<file path="src/rtl/ula_wb_stage.sv">
// Writeback stage: buffers ALU results in a small FIFO and resolves bne compares
// into a one-cycle redirect pulse; counts retired instructions.
module ula_wb_stage #(
    parameter int DEPTH = 2
) (
    input  logic       clk,
    input  logic       rst_n,
    input  logic       in_valid,
    output logic       in_ready,
    input  logic [7:0] in_result,
    input  logic       in_zero,
    input  logic [1:0] in_rd,
    input  logic       in_reg_write,
    input  logic       in_is_bne,
    input  logic [7:0] in_target,
    input  logic       flush,
    output logic       out_valid,
    input  logic       out_ready,
    output logic [7:0] out_result,
    output logic [1:0] out_rd,
    output logic       out_reg_write,
    output logic       branch_taken,
    output logic [7:0] branch_pc,
    output logic [7:0] retired_count
);

    localparam int DATA_W  = 8;
    localparam int PTR_W   = $clog2(DEPTH);
    localparam int CNT_W   = PTR_W + 1;
    localparam int ENTRY_W = DATA_W + 3;
    localparam logic [CNT_W-1:0] FULL = CNT_W'(DEPTH);

    logic [ENTRY_W-1:0] mem_p1 [DEPTH];
    logic [PTR_W-1:0]   wptr;
    logic [PTR_W-1:0]   rptr;
    logic [CNT_W-1:0]   count;
    logic [ENTRY_W-1:0] head;

    logic accept;
    logic pop;
    logic push;
    logic bne_ok;

    function automatic logic [7:0] retire_next(input logic [7:0] cur,
                                               input logic       pop_ok,
                                               input logic       bne_acc);
        return cur + {7'd0, pop_ok} + {7'd0, bne_acc};
    endfunction

    assign in_ready  = rst_n & (count < FULL);
    assign out_valid = (count != '0);
    assign accept    = in_valid & in_ready & ~flush;
    assign pop       = out_valid & out_ready;
    assign push      = accept & ~in_is_bne;
    assign bne_ok    = accept & in_is_bne;

    // Stage p1: buffer storage holds data only; validity comes from count
    always_ff @(posedge clk) begin
        if (push) begin
            mem_p1[wptr] <= {in_result, in_rd, in_reg_write};
        end
    end

    always_ff @(posedge clk) begin
        if (!rst_n) begin
            count         <= '0;
            wptr          <= '0;
            rptr          <= '0;
            branch_taken  <= 1'b0;
            branch_pc     <= '0;
            retired_count <= '0;
        end else if (flush) begin
            // a pop coinciding with flush is dropped, not retired
            count        <= '0;
            wptr         <= '0;
            rptr         <= '0;
            branch_taken <= 1'b0;
        end else begin
            if (push) begin
                wptr <= wptr + 1'b1;
            end
            if (pop) begin
                rptr <= rptr + 1'b1;
            end
            unique case ({push, pop})
                2'b10:   count <= count + 1'b1;
                2'b01:   count <= count - 1'b1;
                default: count <= count;
            endcase
            branch_taken <= bne_ok & ~in_zero;
            if (bne_ok & ~in_zero) begin
                branch_pc <= in_target;
            end
            retired_count <= retire_next(retired_count, pop, bne_ok);
        end
    end

    assign head          = mem_p1[rptr];
    assign out_result    = out_valid ? head[ENTRY_W-1:3] : '0;
    assign out_rd        = out_valid ? head[2:1] : '0;
    assign out_reg_write = out_valid & head[0];

endmodule
</file>
<file path="config.mk">
export PLATFORM = ihp-sg13g2
export DESIGN_NAME = ula_wb_stage
export DESIGN_NICKNAME = d
export VERILOG_FILES = /design/src/rtl/ula_wb_stage.sv
export SDC_FILE = /design/constraint.sdc
export NUM_CORES = 1
export LEC_CHECK = 0
export CORE_MARGIN = 22
export CORE_UTILIZATION = 35
export DETAILED_ROUTE_END_ITERATION = 16
export DONT_BUFFER_PORTS = 1
export PLACE_DENSITY_LB_ADDON = 0.2
export SLEW_MARGIN = 20
export SYNTH_ARGS = -nofsm -noshare
export SYNTH_HDL_FRONTEND = slang
export SYNTH_SLANG_ARGS = --single-unit
</file>
<file path="constraint.sdc">
create_clock -name clk -period 1.25 [get_ports clk]
set_clock_uncertainty 0.15 [all_clocks]
set_input_delay 0.125 -clock clk [delete_from_list [all_inputs] [get_ports clk]]
set_output_delay 0.125 -clock clk [all_outputs]
set_load 0.1 [all_outputs]
</file>
; ---- Word-level counts from Yosys, hierarchy flattened
; Memory sizes are Yosys's and may differ from the RTL's. A register that Yosys moved wholly into a read port is not among the register bits.
; Cells that the tools add are included.
[totals]
reg_bits = 21
mem_bits_rw = 22
inputBits = 26
output_inout_bits = 30
word_cells = 39
n_memories = 1
[mem_list]
columns = name, depth, width, read_ports, rd_ports_with_merged_regs, write_ports, line
row1 = mem_p1, 2, 11, 1, 1, 1, 33  ; logic [ENTRY_W-1:0] mem_p1 [DEPTH];
[classes]
n_addsub = 6
n_lt_le_gt_ge = 1
eq_ne = 2
mux = 7
bitwise = 12
n_reduce_logical = 4
[op_table]
columns = operator, count
row1 = 8-bit by 1-bit adder with 8-bit output, 2
row2 = 1-bit AND, 8
row3 = 8-bit 2-to-1 mux, 1
row4 = 1-bit 2-to-1 mux, 4
row5 = 1-bit NOT, 4
row6 = 2-bit case mux with 2 select lines, 1
row7 = 2-bit nonzero test, 2
row8 = 1-bit adder (second input constant), 2
row9 = 2-bit by 1-bit adder with 2-bit output (second input constant), 1
row10 = 2-bit by 1-bit == test with 1-bit output (second input constant), 1
row11 = 2-bit == test (second input constant), 1
row12 = 2-bit less-than comparator (second input constant), 1
row13 = 2-bit 2-to-1 mux, 1
row14 = 2-bit AND reduction, 1
row15 = 2-bit OR reduction, 1
row16 = 2-bit by 1-bit subtractor with 2-bit output (second input constant), 1

; ---- Longest topological paths before layout
; Gate-level depths: netlist of run 1.
[depth]
depth_word = 7
ltp_mapped = 6
mapped_depth_nobuf = 5

; ---- Worst setup path after synthesis of run 1
; No wires, ideal clock.
[synth_path]
kind = reg-to-reg
start = reg retired_count[0]
end = reg retired_count[5]
setup_ns = 0.126
t_arrival_ns = 1.089
required_ns = 0.974
setup_slack_ns = -0.115
path_stages_with_launch = 6
n_path_buf = 0
synth_period_minus_slack_ns = 1.365
path_cell_list = dfrbpq_1 a21oi_1 nor4_2 nor2_2 or3_1 a21oi_1
[synth_via]
elab_chain_len = 2
[synth_rtl]
columns = item, line
row1 = from (decl), 24  ; output logic [7:0] retired_count
row2 = from (signal assigned), 94  ; retired_count <= retire_next(retired_count, pop, bne_ok);
row3 = 8-bit by 1-bit adder with 8-bit output (2 in a row), 47  ; return cur + {7'd0, pop_ok} + {7'd0, bne_acc};
; Every way passes these cells.
; A chain may end at the register's enable or synchronous reset.

; ---- Final worst setup path of run 1
[layout_path]
start = reg count[1]
end = reg retired_count[2]
[layout_via]
elab_chain_len = 6
word_cells_on_any_way = 9
classes_between = add/sub (2) / order compare (1) / bitwise (5) / reduce/logical (1)
[layout_rtl]
columns = item, line
row1 = from (decl), 36  ; logic [CNT_W-1:0] count;
row2 = from (signal assigned), 86  ; 2'b10: count <= count + 1'b1;
row3 = from (signal assigned), 87  ; 2'b01: count <= count - 1'b1;
row4 = from (signal assigned), 88  ; default: count <= count;
row5 = branches (longest 5 deep; another with 8-bit by 1-bit adder with 8-bit output), --
row6 = 8-bit by 1-bit adder with 8-bit output (*), 47
; Every way passes the cells marked *.

==> results by group, run 1 <==
Run status
  – Status: finished, final reports clean

Detailed routing
  – Residual DRC count: 0
  – Detailed-route vias per instance: ~4.9
  – DR iter-0 viols: between 90 and 100
  – Routed len/inst: between 20 and 25 µm
  – Antenna Nets Post-Route: 0
  – Routed Wire Length: 7.06 mm
  – Drt first pass iters: 4
  – Via count: about 1600

Synthesis
  – Seq cells post-synth: 44
  – Library cells used by synthesis: 24
  – Synth top cells by count: 44 x dfrbpq_1, 25 x a21oi_1, 23 x nand2b_1
  – Syn Area/Cell: around 19 µm²
  – Most frequent cell after synthesis: dfrbpq_1
  – Share of the synthesized area in the top cell type: 0.574
  – Synth area leaders: dfrbpq_1 57%, mux2_1 11%, a21oi_1 6.0%
  – Synth Cell Area: about 0.0038 mm²
  – Seq/Total Area, Yosys: 0.574
  – Cell count after synthesis: 195
  – Primary FF master, synth: dfrbpq_1
  – Synth area leader: dfrbpq_1
  – Yosys warns: 1

Floorplanning
  – Num ports: between 50 and 60
  – Die W: 148 µm
  – # Taps: 0
  – Die Ht: approximately 150 µm
  – Core Box Area: between 0.01 and 0.015 mm²
  – Row cnt: 27
  – Die area: between 0.02 and 0.025 mm²
  – Initial core utilization: 0.356

Power and ir drop
  – Leakage Power: about 370 nW
  – Max VDD drop: roughly 3.2 mV
  – Power Density: 579 mW/mm²

Global route
  – Initial antenna violation count: 0
  – Total grt overflow: 0
  – Pin count of the biggest net entering global routing: 9
  – Vias in the first global route: roughly 1700
  – First-pass GRT wire length: roughly 11 mm
  – GRT Total Usage: 0.0471

Timing
  – Max Fclk: roughly 0.83 GHz
  – Fin. max-slew vios: 0
  – Worst-margin pin slew: 434 ps
  – Final min period: about 1200 ps
  – RSZ-0062 raised after global routing: true
  – Final Cycle Share: 0.969
  – Max-fanout violation count: 0
  – Final hold violations: 0
  – Slew Limit Headroom: 0.827
  – Final setup viols: 0
  – Final WS setup: approximately 39 ps

Clocking
  – H-tree depth: 3
  – Clock transition at path regs: 40 ps
  – Root Driver: buf_4
  – Clock Latency Late Sink: 230 ps
  – Clock sinks: 44
  – Cts bufs inserted: 9
  – CTS tree: built
  – Clock Path Buffers: 2

Finish
  – Ant diodes: 0
  – Area Growth Syn to Fin: 39.3%
  – Share of layout cells above drive strength 1: 0.204
  – Fillers: 596
  – Final Core Density: 0.497
  – Final Net Count: 340

Job
  – Max Cap Viol: 0

Placed design
  – Routability Congestion: around 0.52
  – Dpl ws: roughly 3.3 ps
  – Port-buffer cells: 0
  – Post-DP HPWL: 5.40 mm

Worst hold path
  – Worst min-delay path class: in -> reg

Worst setup path
  – Critical path fanouts, max: 3
  – Critical Path RT: between 1000 and 1500 ps
  – CP Capture Type: flop
  – Worst Path Class, Setup: reg -> reg
  – CP Data Arrival Time: about 1200 ps
  – Setup crit start kind: flop
## final timing paths
kind / startpoint / to / slack (ps) / depth (start not counted)
setup / recovery: count[1] / retired_count[2] / 40 / 6
hold / removal: in_valid / wptr / 20 / 4
setup reg to reg: count[1] / retired_count[2] / 40 / 6
hold reg to reg: branch_pc[0] / branch_pc[0] / 160 / 2
## sequential cells by signal, summed over array words and instances, names as in the netlist, named ones only
register and count:
wptr 1, mem_p1 22, retired_count 8, branch_taken 1
count 2, branch_pc 8, rptr 1
## metrics by stage
stage | hold WS, ps | instances | power, mW | instance area, µm² | setup TNS [ps]
finish | 19.5 | 319 | 3.03 | 5230 | 0
floorplan | 80.8 | 238 | 2.31 | 4070 | -1040
global route | 29.2 | 319 | 3.14 | 5230 | -298
detailed placement | 86.3 | 277 | 2.37 | 4560 | 0
CTS | 12.3 | 318 | 3.06 | 5140 | 0
global placement | 82.2 | 277 | 2.37 | 4560 | 0
## cell families (layout without fill, tap and decap cells)
group	after synthesis	count (layout)	synth area share
and+or+nand+nor	74	74	0.177
DFF	44	44	0.574
AOI/OAI and AO/OA	34	34	0.0836
muxes	22	22	0.106
buffers and inverters	13	94	0.0295
xor gates and xnor gates	7	7	0.0271
other	1	44	0.00193
## per-layer routing
metal   vias up  track usage  wire (µm)
Metal1      891            -          -
Metal3       10       0.0784       3320
Metal2      653        0.114       3700
Metal4        0            0         43
Metal5        -            0          0
## placed cells by master, fill, tap and decap left out, types with 6 or more instances in the layout
| master | n |
|---|---|
| buf_8 | 13 |
| mux2_1 | 22 |
| buf_1 | 16 |
| o21ai_1 | 8 |
| buf_2 | 22 |
| dlygate4sd3_1 | 24 |
| nand2_1 | 22 |
| dfrbpq_2 | 6 |
| dfrbpq_1 | 38 |
| inv_1 | 8 |
| a21oi_2 | 8 |
| a21oi_1 | 17 |
| nand2b_1 | 23 |
| tiehi | 44 |
| buf_4 | 11 |
| xor2_1 | 6 |
| nor2_1 | 13 |
## critical path: stages (launching register included)
cell,delay [ps]
dfrbpq_2,190
nand3b_1,160
nor4_2,200
buf_2,140
o21ai_1,80
xor2_1,110
nor2_1,50
## timing repair
item,in CTS,in global routing
pin swaps,1,6
endpoints found under the hold margin,35,0
hold buffers,24,0
endpoints found under the setup margin,17,42
setup buffers,1,1
gates resized for setup,5,18
## where the power goes
part	internal (mW)	switching, mW
Clock	0.301	0.316
Combinational	0.155	0.150
Sequential	2.06	0.0439
Total	2.52	0.510
## cell type report
| cell class | instances | area [µm²] | share of cell area |
|---|---|---|---|
| sequential | 44 | 2170 | 0.414 |
| clock buffer | 12 | 152 | 0.0291 |
| inverter | 4 | 21.8 | 0.00416 |
| multi-input combinational | 137 | 1530 | 0.292 |
| timing repair buffer | 74 | 1020 | 0.195 |
| clock inverter | 4 | 21.8 | 0.00416 |
| tie | 44 | 319 | 0.0610 |
Power figures use the tool's default switching activity.
==> run 2: changes to the inputs <==
==> constraint.sdc (replaced) <==
create_clock -name clk -period 1.25 [get_ports clk]
set_clock_uncertainty 0.15 [all_clocks]
set_input_delay 0.0625 -clock clk [delete_from_list [all_inputs] [get_ports clk]]
set_output_delay 0.0625 -clock clk [all_outputs]
set_load 0.1 [all_outputs]
==> run 2 against run 1 <==
Compared with the run above: the flow now finishes with violations (hold timing); setup slack gained 10 ps; non-clock buffer count shrank 2; die area is the same; sequential share of layout area grew 1.1 points; highest routed layer unchanged.
==> results by group, run 2 (synthesis gave the netlist of run 1 again) <==
Worst setup path
  – Launching point of the worst reg2reg path: count[1] (unchanged)
  – CP Capture Type: flop (unchanged)
  – Reg2reg end: retired_count[1] (was retired_count[2])
  – CP max stage cell: dfrbpq_2 (was nor4_2)
  – WP buf/inv: 1 (unchanged)
  – Cells along the critical path: nand3b_1 -> nor4_2 -> nor2_2 -> buf_1 -> xor2_1 -> nor2_1 (was nand3b_1 -> nor4_2 -> buf_2 -> o21ai_1 -> xor2_1 -> nor2_1)
  – Critical path fanouts, max: 7 (was 3)
  – Largest delay share family, worst path: simple AND/OR/NAND/NOR gates (unchanged)
  – Worst Path Class, Setup: reg -> reg (unchanged)
  – Slowest stage delay, CP: 210 ps (was 200 ps)
  – R2R cell count: 6 (unchanged)
  – Setup crit start kind: flop (unchanged)
  – R2R setup slack: 50 ps (was 40 ps)
  – Critical Path RT: 1210 ps (about the same)
  – CP Data Arrival Time: 1160 ps (was 1170 ps)

Floorplanning
  – Die W: 148 µm (unchanged)
  – # Taps: 0 (unchanged)
  – Die Ht: 148 µm (unchanged)
  – Num ports: 56 (unchanged)
  – Row cnt: 27 (unchanged)
  – Die area: 0.0218 mm² (unchanged)
  – Core Box Area: 0.0105 mm² (unchanged)
  – Initial core utilization: 0.356 (unchanged)

Detailed routing
  – Wl on Metal2: 3.72 mm (was 3.70 mm)
  – DR iter-0 viols: 58 (was 93)
  – Antenna Nets Post-Route: 0 (unchanged)
  – Routed len/inst: 22.5 µm (was 22.1 µm)
  – Detailed-route vias per instance: 5.01 (was 4.87)
  – Via count: 1589 (was 1554)
  – Metal3 wire length: 3.32 mm (about the same)
  – Drt first pass iters: 4 (unchanged)
  – Residual DRC count: 0 (unchanged)
  – Routed Wire Length: 7.13 mm (was 7.06 mm)
  – WL Metal4: 84 µm (was 43 µm)

Global route
  – Grt Metal3 use: 0.0779 (was 0.0784)
  – Metal2 usage: 0.118 (was 0.114)
  – Total grt overflow: 0 (unchanged)
  – First-pass GRT wire length: 11.2 mm (was 11.1 mm)
  – GR peak layer: Metal2 (unchanged)
  – Initial antenna violation count: 0 (unchanged)
  – Pin count of the biggest net entering global routing: 9 (unchanged)
  – GRT Total Usage: 0.0478 (was 0.0471)
  – Metal4 Use GR: 0 (unchanged)
  – Vias in the first global route: 1729 (was 1712)

Worst hold path
  – Hold Crit Depth: 4 (unchanged)
  – Hold Path End: branch_taken (was wptr)
  – Min-delay src: in_valid (unchanged)
  – Worst min-delay path class: in -> reg (unchanged)

Run status
  – Failing checks: hold timing
  – Status: finished with violations (was finished, final reports clean)

Timing
  – Final Cycle Share: 0.961 (was 0.969)
  – Final hold violations: 1 (was 0)
  – Minimum hold slack: -8.67 ps (was 19.5 ps)
  – Final setup viols: 0 (unchanged)
  – Max-fanout violation count: 0 (unchanged)
  – Max Fclk: 0.833 GHz (was 0.826 GHz)
  – Worst-margin pin slew: 438 ps (was 434 ps)
  – Slew Limit Headroom: 0.825 (was 0.827)
  – RSZ-0062 raised after global routing: true (unchanged)
  – Fin. max-slew vios: 0 (unchanged)
  – Final min period: 1200 ps (was 1210 ps)
  – Final WS setup: 48.9 ps (was 38.8 ps)

Finish
  – Area of the multi-input gates: 0.00151 mm² (was 0.00153 mm²)
  – Final Net Count: 338 (was 340)
  – Register area: 0.00217 mm² (unchanged)
  – Ant diodes: 0 (unchanged)
  – Max reg flops: 22 (unchanged)
  – Most frequent cells in the layout: 44 x tiehi, 38 x dfrbpq_1, 25 x buf_1 (was 44 x tiehi, 38 x dfrbpq_1, 24 x dlygate4sd3_1)
  – Biggest regs: mem_p1 (22), branch_pc (8), retired_count (8) (unchanged)
  – Fillers: 628 (was 596)
  – Share of layout cells above drive strength 1: 0.155 (was 0.204)
  – Largest register by flop count: mem_p1 (unchanged)
  – Area Growth Syn to Fin: 35.8% (was 39.3%)
  – Most common cell after layout, fill and taps aside: tiehi (unchanged)

Placed design
  – Routability Congestion: 0.521 (was 0.519)
  – Post-DP HPWL: 5.42 mm (was 5.40 mm)
  – Dpl ws: 46.2 ps (was 3.25 ps)
  – Port-buffer cells: 0 (unchanged)

Job
  – Max Cap Viol: 0 (unchanged)

Clocking
  – CTS tree: built (unchanged)
  – Root Driver: buf_4 (unchanged)
  – Cts bufs inserted: 9 (unchanged)
  – Clock Latency Late Sink: 230 ps (about the same)
  – Clock Path Buffers: 2 (unchanged)
  – H-tree depth: 3 (unchanged)
  – Clock transition at path regs: 50 ps (was 40 ps)
  – Clock sinks: 44 (unchanged)

Power and ir drop
  – Leakage Power: 365 nW (was 367 nW)
  – Power Density: 593 mW/mm² (was 579 mW/mm²)
  – Max VDD drop: 5.79 mV (was 3.20 mV)
==> run 2: changes by cell type in the layout (fill, tap and decap cells not counted), sizes merged <==
cell,previous run,this run
buf,62,60
==> run 2: worst max path at each step <==
stage,slack (ps),cells past startpoint,startpoint,end
2_1_floorplan,-40,4,count[1],out_rd[0]
3_3_place_gp,70,4,wptr,mem_p1[1][1]
3_5_place_dp,50,4,wptr,mem_p1[1][1]
4_1_cts,6,4,flop,out_reg_write
5_1_grt,-50,4,count[0],out_valid
6_report,50,6,count[1],retired_count[1]
==> run 2: layout make-up <==
class | instances | area share
clock buffers | 12 | 0.0299
clock inverters | 4 | 0.00427
inverters | 4 | 0.00427
multi-input cells | 137 | 0.296
flip-flops and latches | 44 | 0.425
tie cells | 44 | 0.0627
repair buffers | 72 | 0.178
==> run 2: report_power, final <==
part	switching, mW	internal [mW]
combinational	0.142	0.145
clock	0.325	0.301
sequential	0.0434	2.06
total	0.511	2.51
==> run 2: per-stage QoR <==
| step | instances | total power, mW | area [µm²] | util | setup TNS, ps |
|---|---|---|---|---|---|
| finish | 317 | 3.02 | 5100 | 0.484 | 0 |
| global route | 317 | 3.14 | 5100 | 0.484 | -793 |
| CTS | 315 | 3.05 | 5020 | 0.476 | 0 |
| detailed placement | 275 | 2.36 | 4430 | 0.420 | 0 |
| global placement | 275 | 2.36 | 4430 | 0.420 | 0 |
| floorplan | 238 | 2.31 | 4070 | - | -371 |
==> run 2: repair_timing <==
| action | in CTS | in global routing |
|---|---|---|
| hold buffers | 24 | 0 |
| setup buffers | 0 | 2 |
| resized for setup | 5 | 16 |
| setup endpoints to repair | 10 | 38 |
| pin swaps | 0 | 5 |
| endpoints found under the hold margin | 40 | 0 |
==> run 2: per-layer routing <==
layer   part of all wire  vias up
Metal1                 -      888
Metal2              0.52      691
Metal3              0.47       10
Metal4             0.012        0
Metal5                 0        -
==> run 2: worst register-to-register path, stage delays in order, from the launching register on <==
cell,delay (ps)
dfrbpq_2,210
nand3b_1,140
nor4_2,210
nor2_2,130
buf_1,100
xor2_1,90
nor2_1,50
==> run 3: changes to the inputs <==
--- a/config.mk
+++ b/config.mk
@@ -9,7 +9,8 @@
 export CORE_UTILIZATION = 35
 export DETAILED_ROUTE_END_ITERATION = 16
 export DONT_BUFFER_PORTS = 1
-export PLACE_DENSITY_LB_ADDON = 0.2
+export HOLD_SLACK_MARGIN = 0.12
+export PLACE_DENSITY = 0.57
 export SLEW_MARGIN = 20
 export SYNTH_ARGS = -nofsm -noshare
 export SYNTH_HDL_FRONTEND = slang
==> run 3 against run 2 <==
Compared with the run above: the run still ends with hold timing unresolved; sequential share of layout area down 1.0 points; die area unchanged; combinational power up 2%; critical endpoint is now retired_count[7]; largest cell class unchanged.
==> results by group, run 3 (synthesis gave the netlist of run 1 again) <==
Run status
  – Status: finished with violations (unchanged)
  – Failing checks: hold timing (unchanged)

Detailed routing
  – Routed len/inst: 21.7 µm (was 22.5 µm)
  – Routed Wire Length: 7.11 mm (was 7.13 mm)
  – Residual DRC count: 0 (unchanged)
  – DR iter-0 viols: 40 (was 58)
  – Drt first pass iters: 4 (unchanged)
  – Antenna Nets Post-Route: 0 (unchanged)
  – Via count: 1639 (was 1589)
  – Detailed-route vias per instance: 5.00 (was 5.01)

Worst setup path
  – Critical Path RT: 1210 ps (about the same)
  – CP Capture Type: flop (unchanged)
  – Critical path fanouts, max: 7 (unchanged)
  – Setup crit start kind: primary input (was flop)
  – Worst Path Class, Setup: in -> reg (was reg -> reg)
  – CP Data Arrival Time: 1200 ps (was 1160 ps)

Floorplanning
  – Die W: 148 µm (unchanged)
  – Row cnt: 27 (unchanged)
  – Die area: 0.0218 mm² (unchanged)
  – Die Ht: 148 µm (unchanged)
  – Num ports: 56 (unchanged)
  – # Taps: 0 (unchanged)
  – Core Box Area: 0.0105 mm² (unchanged)
  – Initial core utilization: 0.356 (unchanged)

Finish
  – Final Core Density: 0.496 (was 0.484)
  – Share of layout cells above drive strength 1: 0.146 (was 0.155)
  – Ant diodes: 0 (unchanged)
  – Final Net Count: 349 (was 338)
  – Biggest regs: mem_p1 (22), branch_pc (8), retired_count (8) (unchanged)
  – Most common cell after layout, fill and taps aside: tiehi (unchanged)
  – Fillers: 632 (was 628)
  – Max reg flops: 22 (unchanged)
  – Most frequent cells in the layout: 44 x tiehi, 37 x dfrbpq_1, 35 x buf_1 (was 44 x tiehi, 38 x dfrbpq_1, 25 x buf_1)
  – Largest register by flop count: mem_p1 (unchanged)
  – Area Growth Syn to Fin: 39.1% (was 35.8%)

Global route
  – Initial antenna violation count: 0 (unchanged)
  – Pin count of the biggest net entering global routing: 9 (unchanged)
  – Vias in the first global route: 1748 (was 1729)
  – Total grt overflow: 0 (unchanged)
  – GRT Total Usage: 0.0469 (was 0.0478)
  – First-pass GRT wire length: 11.0 mm (was 11.2 mm)

Timing
  – Final setup viols: 0 (unchanged)
  – Final Cycle Share: 0.992 (was 0.961)
  – Worst-margin pin slew: 434 ps (was 438 ps)
  – Max Fclk: 0.806 GHz (was 0.833 GHz)
  – Final hold violations: 5 (was 1)
  – Fin. max-slew vios: 0 (unchanged)
  – Minimum hold slack: -166 ps (was -8.67 ps)
  – Final min period: 1240 ps (was 1200 ps)
  – RSZ-0062 raised after global routing: true (unchanged)
  – Slew Limit Headroom: 0.827 (was 0.825)
  – Max-fanout violation count: 0 (unchanged)

Power and ir drop
  – Max VDD drop: 6.63 mV (was 5.79 mV)
  – Leakage Power: 360 nW (was 365 nW)
  – Pwr Total: 3.03 mW (was 3.02 mW)
  – Power Density: 580 mW/mm² (was 593 mW/mm²)

Clocking
  – H-tree depth: 3 (unchanged)
  – Clock transition at path regs: 40 ps (was 50 ps)
  – Root Driver: buf_4 (unchanged)
  – Cts bufs inserted: 9 (unchanged)
  – Clock Path Buffers: 2 (unchanged)
  – Clock Latency Late Sink: 230 ps (about the same)
  – CTS tree: built (unchanged)
  – Clock sinks: 44 (unchanged)

Placed design
  – Port-buffer cells: 0 (unchanged)
  – Routability Congestion: 0.522 (was 0.521)
  – Post-DP HPWL: 5.33 mm (was 5.42 mm)

Job
  – Max Cap Viol: 0 (unchanged)

Worst hold path
  – Worst min-delay path class: in -> reg (unchanged)
-- run 3: cell types whose count changed in the layout (fill, tap and decap cells not counted), moves of 2 or more --
cell and change:
buf_2 -4, buf_1 +10, buf_8 +3, a21oi_1 +2, a21oi_2 -2
-- run 3: metrics by stage --
step                area, µm²  cells  setup TNS (ps)  worst slack (ps)  hold WS (ps)
floorplan                4070    238            -371             -41.2          18.3
global placement         4450    277               0              54.6          20.2
detailed placement       4450    277               0              45.4          23.8
CTS                      5040    318            -242             -27.5          -178
global route             5220    328           -79.6             -40.1          -175
finish                   5220    328               0              9.42          -166
-- run 3: critical path, cell delays in order --
cell	delay, ps
dlygate4sd3_1	380
nand3b_1	130
nor4_2	220
nor2_2	120
buf_1	90
o21ai_1	110
a21oi_1	90
-- run 3: repair_timing --
item | CTS | global route
setup endpoints to repair | 10 | 39
resized for setup | 1 | 15
endpoints found under the hold margin | 44 | 18
pin swaps | 0 | 3
hold buffers | 25 | 1
setup buffers | 0 | 9
-- run 3: cell type report --
class | count | area, µm² | area share
clock buffers | 12 | 152 | 0.0292
clock inverters | 4 | 21.8 | 0.00417
inverters | 4 | 21.8 | 0.00417
multi-input cells | 137 | 1500 | 0.286
flip-flops and latches | 44 | 2170 | 0.415
tie cells | 44 | 319 | 0.0611
repair buffers | 83 | 1050 | 0.200
-- run 3: power breakdown --
part / switching, mW / internal (mW)
sequential: 0.0425 / 2.06
clock: 0.326 / 0.301
combinational: 0.144 / 0.150
total: 0.512 / 2.52
-- run 3: routing by layer --
layer | GRT usage | routed length, µm
Metal2 | 0.114 | 3750
Metal5 | 0 | 0
Metal3 | 0.0781 | 3300
Metal4 | 0 | 68
-- run 3: path summary, 6_finish.rpt --
| kind | cells past startpoint | slack [ps] | start | endpoint |
|---|---|---|---|---|
| worst max-delay path | 7 | 9 | in_valid | retired_count[7] |
| worst min-delay path | 2 | -170 | flush | retired_count[0] |
| worst max register to register | 6 | 20 | count[1] | retired_count[7] |
| worst min register to register | 2 | 160 | branch_pc[6] | branch_pc[6] |
